==> config.mk <==
export PLATFORM = asap7
export DESIGN_NAME = jtoutrun_roadpxl
export DESIGN_NICKNAME = d
export VERILOG_FILES = /design/src/rtl/jtoutrun_road_pkg.sv /design/src/rtl/jtoutrun_road_lbuf.sv /design/src/rtl/jtoutrun_roadpxl.sv
export SDC_FILE = /design/constraint.sdc
export NUM_CORES = 2
export LEC_CHECK = 0
export ABC_AREA = 1
export BUFFER_PORTS_ARGS = -buffer_cell BUFx3_ASAP7_75t_R
export CORE_UTILIZATION = 45
export CORNER = TC
export DETAILED_ROUTE_END_ITERATION = 8
export PLACE_DENSITY = 0.65
export SKIP_CTS_REPAIR_TIMING = 1
export SLEW_MARGIN = 40
export SYNTH_ARGS = -nofsm -noshare
export SYNTH_HDL_FRONTEND = slang
export SYNTH_SLANG_ARGS = --single-unit
==> constraint.sdc <==
# times in ps, capacitances in fF
create_clock -name clk -period 1100 [get_ports clk]
set_input_delay 220 -clock clk [delete_from_list [all_inputs] [get_ports clk]]
set_output_delay 220 -clock clk [all_outputs]
set_load 0.5 [all_outputs]
==> src/rtl/jtoutrun_road_pkg.sv <==
// Shared types and control-word field positions for the Out Run road pixel generator.
package jtoutrun_road_pkg;

    typedef enum logic [2:0] {
        ST_IDLE,
        ST_RD0,
        ST_RD1,
        ST_FETCH,
        ST_DONE
    } road_st_t;

    localparam int EN_BIT         = 15;
    localparam int ROW_MSB        = 8;
    localparam int COL_LSB        = 9;
    localparam int COL_MSB        = 13;
    localparam int HPOS_MSB       = 8;
    localparam int WORDS_PER_LINE = 64;
    localparam int WORD_AW        = $clog2(WORDS_PER_LINE);

    // Pixel n of a ROM word sits in bits [15-2n -: 2]; 15-2n == {~n, 1}.
    function automatic logic [1:0] pick_pix(input logic [15:0] w, input logic [2:0] sel);
        return w[{~sel, 1'b1} -: 2];
    endfunction

endpackage

==> src/rtl/jtoutrun_road_lbuf.sv <==
// Double-banked road line buffer: FSM writes the back bank, scan-out reads the front bank.
module jtoutrun_road_lbuf
    import jtoutrun_road_pkg::*;
(
    input  logic               clk,
    input  logic               bank,
    input  logic               we,
    input  logic [WORD_AW-1:0] wr_addr,
    input  logic [15:0]        wr_data,
    input  logic               rd_en,
    input  logic [WORD_AW-1:0] rd_addr,
    output logic [15:0]        rd_data
);

    logic [15:0] mem [0:2*WORDS_PER_LINE-1];

    // Contents are deliberately not reset; the front enable hides them until a line is fetched.
    always_ff @(posedge clk) begin
        if (we) mem[{bank, wr_addr}] <= wr_data;
        if (rd_en) rd_data <= mem[{~bank, rd_addr}];
    end

endmodule

==> src/rtl/jtoutrun_roadpxl.sv <==
// Out Run road layer: per-line control fetch, ROM row fetch into a back buffer, offset scan-out.
// Optional JTOUTRUN_ROADPXL_LATECNT_EN adds st_late, a saturating count of late fetches.
//
//   state    | meaning
//   ST_IDLE  | after reset, waiting for the first hstart
//   ST_RD0   | road RAM address {vrender,0} presented
//   ST_RD1   | word 0 on ram_dout, address {vrender,1} presented
//   ST_FETCH | requesting ROM words 0..63 into the back bank
//   ST_DONE  | line prepared (or disabled), waiting for hstart
module jtoutrun_roadpxl
    import jtoutrun_road_pkg::*;
#(
    parameter int ROMW = 16
)(
    input  logic            clk,
    input  logic            rst,
    input  logic            pxl_cen,
    input  logic            hstart,
    input  logic            LHBL,
    input  logic [8:0]      vrender,
    input  logic [8:0]      hdump,
    output logic [9:0]      ram_addr,
    input  logic [15:0]     ram_dout,
    output logic            rom_cs,
    output logic [ROMW-1:0] rom_addr,
    input  logic            rom_ok,
    input  logic [15:0]     rom_data,
    output logic [7:0]      pxl,
    output logic            pxl_en,
    output logic            late
`ifdef JTOUTRUN_ROADPXL_LATECNT_EN
    ,
    output logic [7:0]      st_late
`endif
);

    road_st_t st_q, st_d;

    logic [8:0]         row_q;
    logic [WORD_AW-1:0] word_q;
    logic               addr_new_q;
    logic               rd1_q;
    logic               bank_q;
    logic               bk_en_q, fr_en_q;
    logic [4:0]         bk_col_q, fr_col_q;
    logic [8:0]         bk_hpos_q, fr_hpos_q;

    logic accept, last_word, in_flight;
    logic unused_bits;

    assign unused_bits = ram_dout[14];

    assign in_flight = (st_q == ST_RD0) || (st_q == ST_RD1) || (st_q == ST_FETCH);
    // Request drops combinationally so hstart or reset withdraws it in the same cycle.
    assign rom_cs    = (st_q == ST_FETCH) & ~hstart & ~rst;
    assign accept    = rom_cs & rom_ok & ~addr_new_q;
    assign last_word = (word_q == WORD_AW'(WORDS_PER_LINE - 1));
    assign rom_addr  = ROMW'({row_q, word_q});

    always_comb begin
        st_d = st_q;
        if (hstart) begin
            st_d = ST_RD0;
        end else begin
            case (st_q)
                ST_IDLE:  st_d = ST_IDLE;
                ST_RD0:   st_d = ST_RD1;
                ST_RD1:   st_d = ram_dout[EN_BIT] ? ST_FETCH : ST_DONE;
                ST_FETCH: if (accept && last_word) st_d = ST_DONE;
                default:  st_d = st_q;
            endcase
        end
    end

    always_ff @(posedge clk) begin
        if (rst) st_q <= ST_IDLE;
        else     st_q <= st_d;
    end

    always_ff @(posedge clk) begin
        if (rst) begin
            ram_addr   <= '0;
            row_q      <= '0;
            word_q     <= '0;
            addr_new_q <= 1'b0;
            rd1_q      <= 1'b0;
            bank_q     <= 1'b0;
            bk_en_q    <= 1'b0;
            bk_col_q   <= '0;
            bk_hpos_q  <= '0;
            fr_en_q    <= 1'b0;
            fr_col_q   <= '0;
            fr_hpos_q  <= '0;
            late       <= 1'b0;
        end else begin
            late       <= hstart & in_flight;
            rd1_q      <= (st_q == ST_RD1) & ~hstart;
            // rom_ok is not trusted in the first cycle after the address moves.
            addr_new_q <= ~hstart & ((st_q == ST_RD1) | accept);
            if (hstart) begin
                bank_q    <= ~bank_q;
                fr_en_q   <= bk_en_q;
                fr_col_q  <= bk_col_q;
                fr_hpos_q <= bk_hpos_q;
                bk_en_q   <= 1'b0;
                ram_addr  <= {vrender, 1'b0};
            end else begin
                if (st_q == ST_RD0) ram_addr <= {vrender, 1'b1};
                if (st_q == ST_RD1) begin
                    bk_en_q <= ram_dout[EN_BIT];
                    row_q   <= ram_dout[ROW_MSB:0];
                    word_q  <= '0;
                end
                if (rd1_q) begin
                    bk_col_q  <= ram_dout[COL_MSB:COL_LSB];
                    bk_hpos_q <= ram_dout[HPOS_MSB:0];
                end
                if (accept) word_q <= word_q + 1'b1;
            end
        end
    end

    logic [8:0]  scan_x;
    logic [15:0] rd_data;
    logic [2:0]  psel_q;
    logic        lhbl_q;
    logic [1:0]  pix;
    logic        pix_on;

    assign scan_x = hdump + fr_hpos_q;

    jtoutrun_road_lbuf u_lbuf (
        .clk     (clk),
        .bank    (bank_q),
        .we      (accept),
        .wr_addr (word_q),
        .wr_data (rom_data),
        .rd_en   (pxl_cen),
        .rd_addr (scan_x[8:3]),
        .rd_data (rd_data)
    );

    assign pix    = pick_pix(rd_data, psel_q);
    assign pix_on = lhbl_q & fr_en_q & (pix != 2'd0);

    // Pixel select and blanking travel alongside the buffer read so all three line up.
    always_ff @(posedge clk) begin
        if (rst) begin
            psel_q <= '0;
            lhbl_q <= 1'b0;
            pxl    <= '0;
            pxl_en <= 1'b0;
        end else if (pxl_cen) begin
            psel_q <= scan_x[2:0];
            lhbl_q <= LHBL;
            pxl_en <= pix_on;
            pxl    <= pix_on ? {1'b0, fr_col_q, pix} : 8'd0;
        end
    end

`ifdef JTOUTRUN_ROADPXL_LATECNT_EN
    always_ff @(posedge clk) begin
        if (rst)                         st_late <= '0;
        else if (late && st_late != 8'hFF) st_late <= st_late + 8'd1;
    end
`endif

endmodule
=== Word-level counts from Yosys, hierarchy flattened ===
Memory sizes are Yosys's and may differ from the RTL's. A register that Yosys moved wholly into a read port is not among the register bits.
Cells that the tools add are included.

* Bitwise logic cells: 15
* Reductions and logical operators: 15
* Divide/modulo/power cells: 0
* Equality and inequality tests: 6
* Add/subtract/negate cells: 2
* Multipliers: 0
* Mux-type cells: 11
* Shift operators: 1
* Magnitude comparators: 0

{| class="wikitable"
|+ Operator list
! kind !! count
|-
| 2-to-1 mux 10 bit || 2
|-
| indexed part select 17 x 5 -> 2 bit || 1
|-
| 2-to-1 mux 6 bit || 2
|-
| one-hot mux 3 bit (4 select lines) || 1
|-
| AND reduction 2 bit || 5
|-
| adder 9 bit || 1
|-
| AND 1 bit || 9
|-
| 2-to-1 mux 7 bit || 1
|-
| adder 6 x 1 -> 6 bit (second input constant) || 1
|-
| == test 3 x 2 -> 1 bit (second input constant) || 2
|-
| == test 6 bit (second input constant) || 1
|-
| 2-to-1 mux 3 bit || 2
|-
| nonzero test 2 bit || 3
|-
| nonzero test 5 bit || 1
|-
| NOT 1 bit || 4
|-
| nonzero test 4 bit || 1
|-
| == test 3 x 1 -> 1 bit (second input constant) || 1
|-
| zero test 3 bit || 1
|-
| 2-to-1 mux 1 bit || 3
|-
| inequality test 3 x 2 -> 1 bit (second input constant) || 1
|-
| NOT 3 bit || 1
|-
| logical OR 1 bit || 2
|-
| inequality test 2 x 1 -> 1 bit (second input constant) || 1
|-
| OR reduction 2 bit || 1
|-
| other kinds (2) || 2
|}

* Register bits: 75
* Logic and storage cells: 71
* Input bits: 56
* RAM bits: 2048
* Latch bits: 0
* Memory bits (read-only): 0
* Output and inout bits: 37
* Memories: 1

{| class="wikitable"
|+ Memories
! name !! words !! width !! read ports !! clocked after Yosys merged registers in !! wr ports !! RTL line !! text
|-
| u_lbuf.mem || 128 || 16 || 1 || 1 || 1 || jtoutrun_road_lbuf.sv:15 || <nowiki>logic [15:0] mem [0:2*WORDS_PER_LINE-1];</nowiki>
|}

=== Longest topological paths before layout ===
* Depth in word-level cells: 9
* Gate-level depth with buffers: 18
* Gate-level depth less buffers: 15

=== Modules after synthesis ===
Synthesis repeated with hierarchy kept, for this count alone.

* Cell total of the unflattened synthesis: 12129
* Area, all modules: 1522.356 um2

{| class="wikitable"
|+ By module, submodules not included
! module !! instances !! area each (um2) !! cells an instance
|-
| jtoutrun_road_lbuf || 1 || 1468.979 || 11703
|-
| jtoutrun_roadpxl || 1 || 53.377 || 426
|}

=== Least setup slack after synthesis ===
Ideal clock, no wire load.

* Path type: input to register
* From: input port hdump[0]
* To: register u_lbuf.rd_data[14] (read register of u_lbuf.mem)
* Library setup time: 20.7 ps
* Data arrival time: 570.1 ps
* Path buffers: 2
* Setup slack: 509.2 ps
* Cell stages on the path: 17
* Cell sequence: INVx1 > NOR2x2 > FAx1 > INVx1 > NAND2x1 > AOI21x1 > XOR2x2 > BUFx2 > BUFx2 > OAI21x1 > NAND2x1 > AOI21x1 > AOI21x1 > AOI21x1 > AOI21x1 > AOI21x1 > AOI21x1

* Cells in the longest elaborated chain, start to end: 1

{| class="wikitable"
|+ Ends and longest elaborated chain
! item !! RTL line !! text
|-
| start, declared || jtoutrun_roadpxl.sv:21 || <nowiki>input logic [8:0] hdump,</nowiki>
|-
| adder 9 bit || jtoutrun_roadpxl.sv:130 || <nowiki>assign scan_x = hdump + fr_hpos_q;</nowiki>
|-
| end, declared || jtoutrun_road_lbuf.sv:12 || <nowiki>output logic [15:0] rd_data</nowiki>
|}

No other way between the ends.
A chain may end at the register's enable or synchronous reset.

=== Worst setup path after layout ===
* From: input port rst
* To: memory u_lbuf.mem[65][4]

* Cells in the longest elaborated chain, start to end: 6

{| class="wikitable"
|+ Ends and longest elaborated chain
! item !! RTL line !! text
|-
| start, declared || jtoutrun_roadpxl.sv:16 || <nowiki>input logic rst,</nowiki>
|-
| NOT 1 bit || jtoutrun_roadpxl.sv:55 || <nowiki>assign rom_cs = (st_q == ST_FETCH) & ~hstart & ~rst;</nowiki>
|-
| AND 1 bit || jtoutrun_roadpxl.sv:55 ||
|-
| AND 1 bit (2 in series) || jtoutrun_roadpxl.sv:56 || <nowiki>assign accept = rom_cs & rom_ok & ~addr_new_q;</nowiki>
|-
| 2-to-1 mux 1 bit || jtoutrun_road_lbuf.sv:19 || <nowiki>if (we) mem[{bank, wr_addr}] <= wr_data;</nowiki>
|-
| 2-to-1 mux 1 bit (implied by the code) || jtoutrun_road_lbuf.sv:19 ||
|-
| end, declared || jtoutrun_road_lbuf.sv:15 ||
|}

No other way between the ends.

==> flow_summary.json <==
{
  "status": "finished, final reports clean",
  "cp_max_fo": 21,
  "synthFlopType": "DFFHQNx1",
  "drt_iter0_markers": 2493,
  "wl_mm": 38.7,
  "ys_types": 38,
  "start_kind": "primary input",
  "layout-drive-gt1-share": 0.0750,
  "timing.hold.ws_ps": 51.2,
  "dr.pass1.iters": 6,
  "final_nets": 11511,
  "post-place-ws_ps": 275,
  "syn-cell-area_um2": 1550,
  "ys_seq_elements": 2138,
  "cp-end-kind": "flip-flop",
  "core_area_um2": 3420,
  "fillers": 15823,
  "cp.arrival_ps": 839,
  "placed_cells": 11925,
  "dp_hpwl_mm": 23.0,
  "max_slew_margin": 0.296,
  "cap_violations": 0,
  "die_h_um": 60.7,
  "grt_pass1_vias": 96361,
  "h-tree-depth": 3,
  "async_flop_share": 0,
  "cts-root-buf": "BUFx16f",
  "worstSetupPathType": "primary input to flip-flop",
  "diodes": 0,
  "final_core_util": 0.469,
  "drc_errors": 0,
  "cts_inserted_buffers": 119,
  "ir_drop_v": 0.00207,
  "setup_tns_ps": 0,
  "multi_input_area_um2": 816,
  "reg2reg_slack_ps": 411,
  "final_hold_viol_count": 0,
  "yosys_warnings": 1,
  "ios": 93,
  "clk_pin_slew_ps": 16,
  "final_cells": 12200,
  "cts_tree": "done",
  "layout_commonest_cell": "AO21x1",
  "p_per_area_nw_per_um2": 3140,
  "gr-total-overflow": 0,
  "clkSinkCount": 2138,
  "slew_violations": 0,
  "finalSetupViolations": 0,
  "tightest_slew_ps": 225,
  "min_path_type": "flip-flop to flip-flop",
  "areaGrowthSynthToFinish_pct": 3.47,
  "fin_ws_ps": 378,
  "clock_path_buffers": 4,
  "rsz0062_at_grt": "false",
  "grt_pass1_wl_mm": 56.9,
  "port_buffers": 89,
  "initial_core_util": 0.453,
  "seqCellArea_um2": 623,
  "max_freq_ghz": 1.39,
  "vias": 108244,
  "core.rowCount": 216,
  "min_period_ps": 722,
  "synth_cells": 12145,
  "gp_congestion": 0.586,
  "layout_common_cells": "AO21x1 (3538), DFFHQNx1 (2137), NOR2x1 (2120), AOI21x1 (1180), OAI21x1 (633)",
  "ys_seq_area_frac": 0.403,
  "clock_latency_ps": 134,
  "fin_worst_skew_ps": 19.9,
  "wl_per_cell_um": 3.17,
  "track_usage": 0.122,
  "syn_area_per_cell_um2": 0.127,
  "fin_crit_sh": 0.656,
  "p_leak_nw": 1460,
  "die_area_um2": 3680,
  "worstPathRequired_ps": 1217,
  "vias_per_cell": 8.87,
  "antenna_left": 0,
  "fp.dieW_um": 60.7,
  "grt_max_degree": 137
}
==> critical path, stage by stage <==
cell    delay [ps]
BUFx3           26
NOR2x1          68
AND2x4          34
AND3x1          65
AND3x1         100
INVx1           23
OR3x1           69
NOR2x1         103
BUFx3           63
NOR2x1          17
AO21x1          24
==> Yosys cell counts (14+ instances only) <==
cell type	number	share of area
AND2x2	46	0.0026
AND2x4	14	0.0013
AND3x1	350	0.020
AO21x1	3538	0.20
AO22x1	21	0.0018
AOI211x1	55	0.0062
AOI21x1	1180	0.089
BUFx2	975	0.046
BUFx3	206	0.012
BUFx4	23	0.0015
BUFx5	35	0.0026
BUFx6f	28	0.0026
DFFHQNx1	2138	0.40
INVx1	185	0.0052
NAND2x1	384	0.022
NAND3x1	69	0.0071
NOR2x1	2120	0.12
OA211x2	26	0.0020
OA21x2	62	0.0041
OAI21x1	633	0.048
==> where the power goes <==
| group | leakage, nW | switching (W) | internal [W] |
|---|---|---|---|
| clock | 108 | 0.000845 | 0.00135 |
| sequential | 453 | 0.00000479 | 0.00231 |
| combinational | 894 | 0.000330 | 0.000195 |
| total | 1460 | 0.00118 | 0.00385 |
==> per-stage QoR <==
stage	total power, W	instance area [um2]
6_report	0.00503	1600
5_1_grt	0.00512	1600
4_1_cts	0.00502	1580
3_5_place_dp	0.00289	1510
3_3_place_gp	0.00288	1500
2_1_floorplan	0.00281	1550
==> cells by family after synthesis <==
kind of cell / share of synthesized area
AO/OA/AOI/OAI: 0.351
AND/OR/NAND/NOR: 0.174
flip-flops: 0.403
buffers and inverters: 0.0703
XOR/XNOR: 0.00207
adder cells (fa/ha/maj): 0.000132
other: 0.0000283
==> state kept, by name, summed over array words and instances, names as in the netlist <==
signal and count:
addr_new_q 1, bank_q 1, bk_col_q 5, bk_en_q 1, bk_hpos_q 9, fr_col_q 5
fr_en_q 1, fr_hpos_q 9, late 1, lhbl_q 1, psel_q 3, pxl 7
pxl_en 1, ram_addr 10, rd1_q 1, row_q 9, st_q 3, u_lbuf.mem 2048
u_lbuf.rd_data 16, word_q 6
==> area by class of cell <==
type	instances	share of cell area
tie	2	0.0000546
clock inverter	21	0.00172
sequential	2138	0.389
inverter	190	0.00534
timing repair buffer	461	0.0412
clock buffer	196	0.0414
tap	650	0.0118
multi-input combinational	8542	0.509
==> final timing paths <==
| check | from | end | depth (start not counted) |
|---|---|---|---|
| max reg2reg | fr_hpos_q[1] | u_lbuf.rd_data[3] | 16 |
| min | bk_hpos_q[4] | fr_hpos_q[4] | 2 |
| min reg2reg | bk_hpos_q[4] | fr_hpos_q[4] | 2 |
| max | rst | u_lbuf.mem[65][4] | 11 |
==> metal layers <==
| metal | GRT usage | part of all wire | wire [um] |
|---|---|---|---|
| M7 | 0 | 0 | 0 |
| M6 | 0.000498 | 0.00044 | 17 |
| M5 | 0.0165 | 0.017 | 660 |
| M4 | 0.0257 | 0.11 | 4370 |
| M3 | 0.251 | 0.49 | 18800 |
| M2 | 0.297 | 0.38 | 14900 |
No activity file was read; power rests on OpenSTA's default activity.
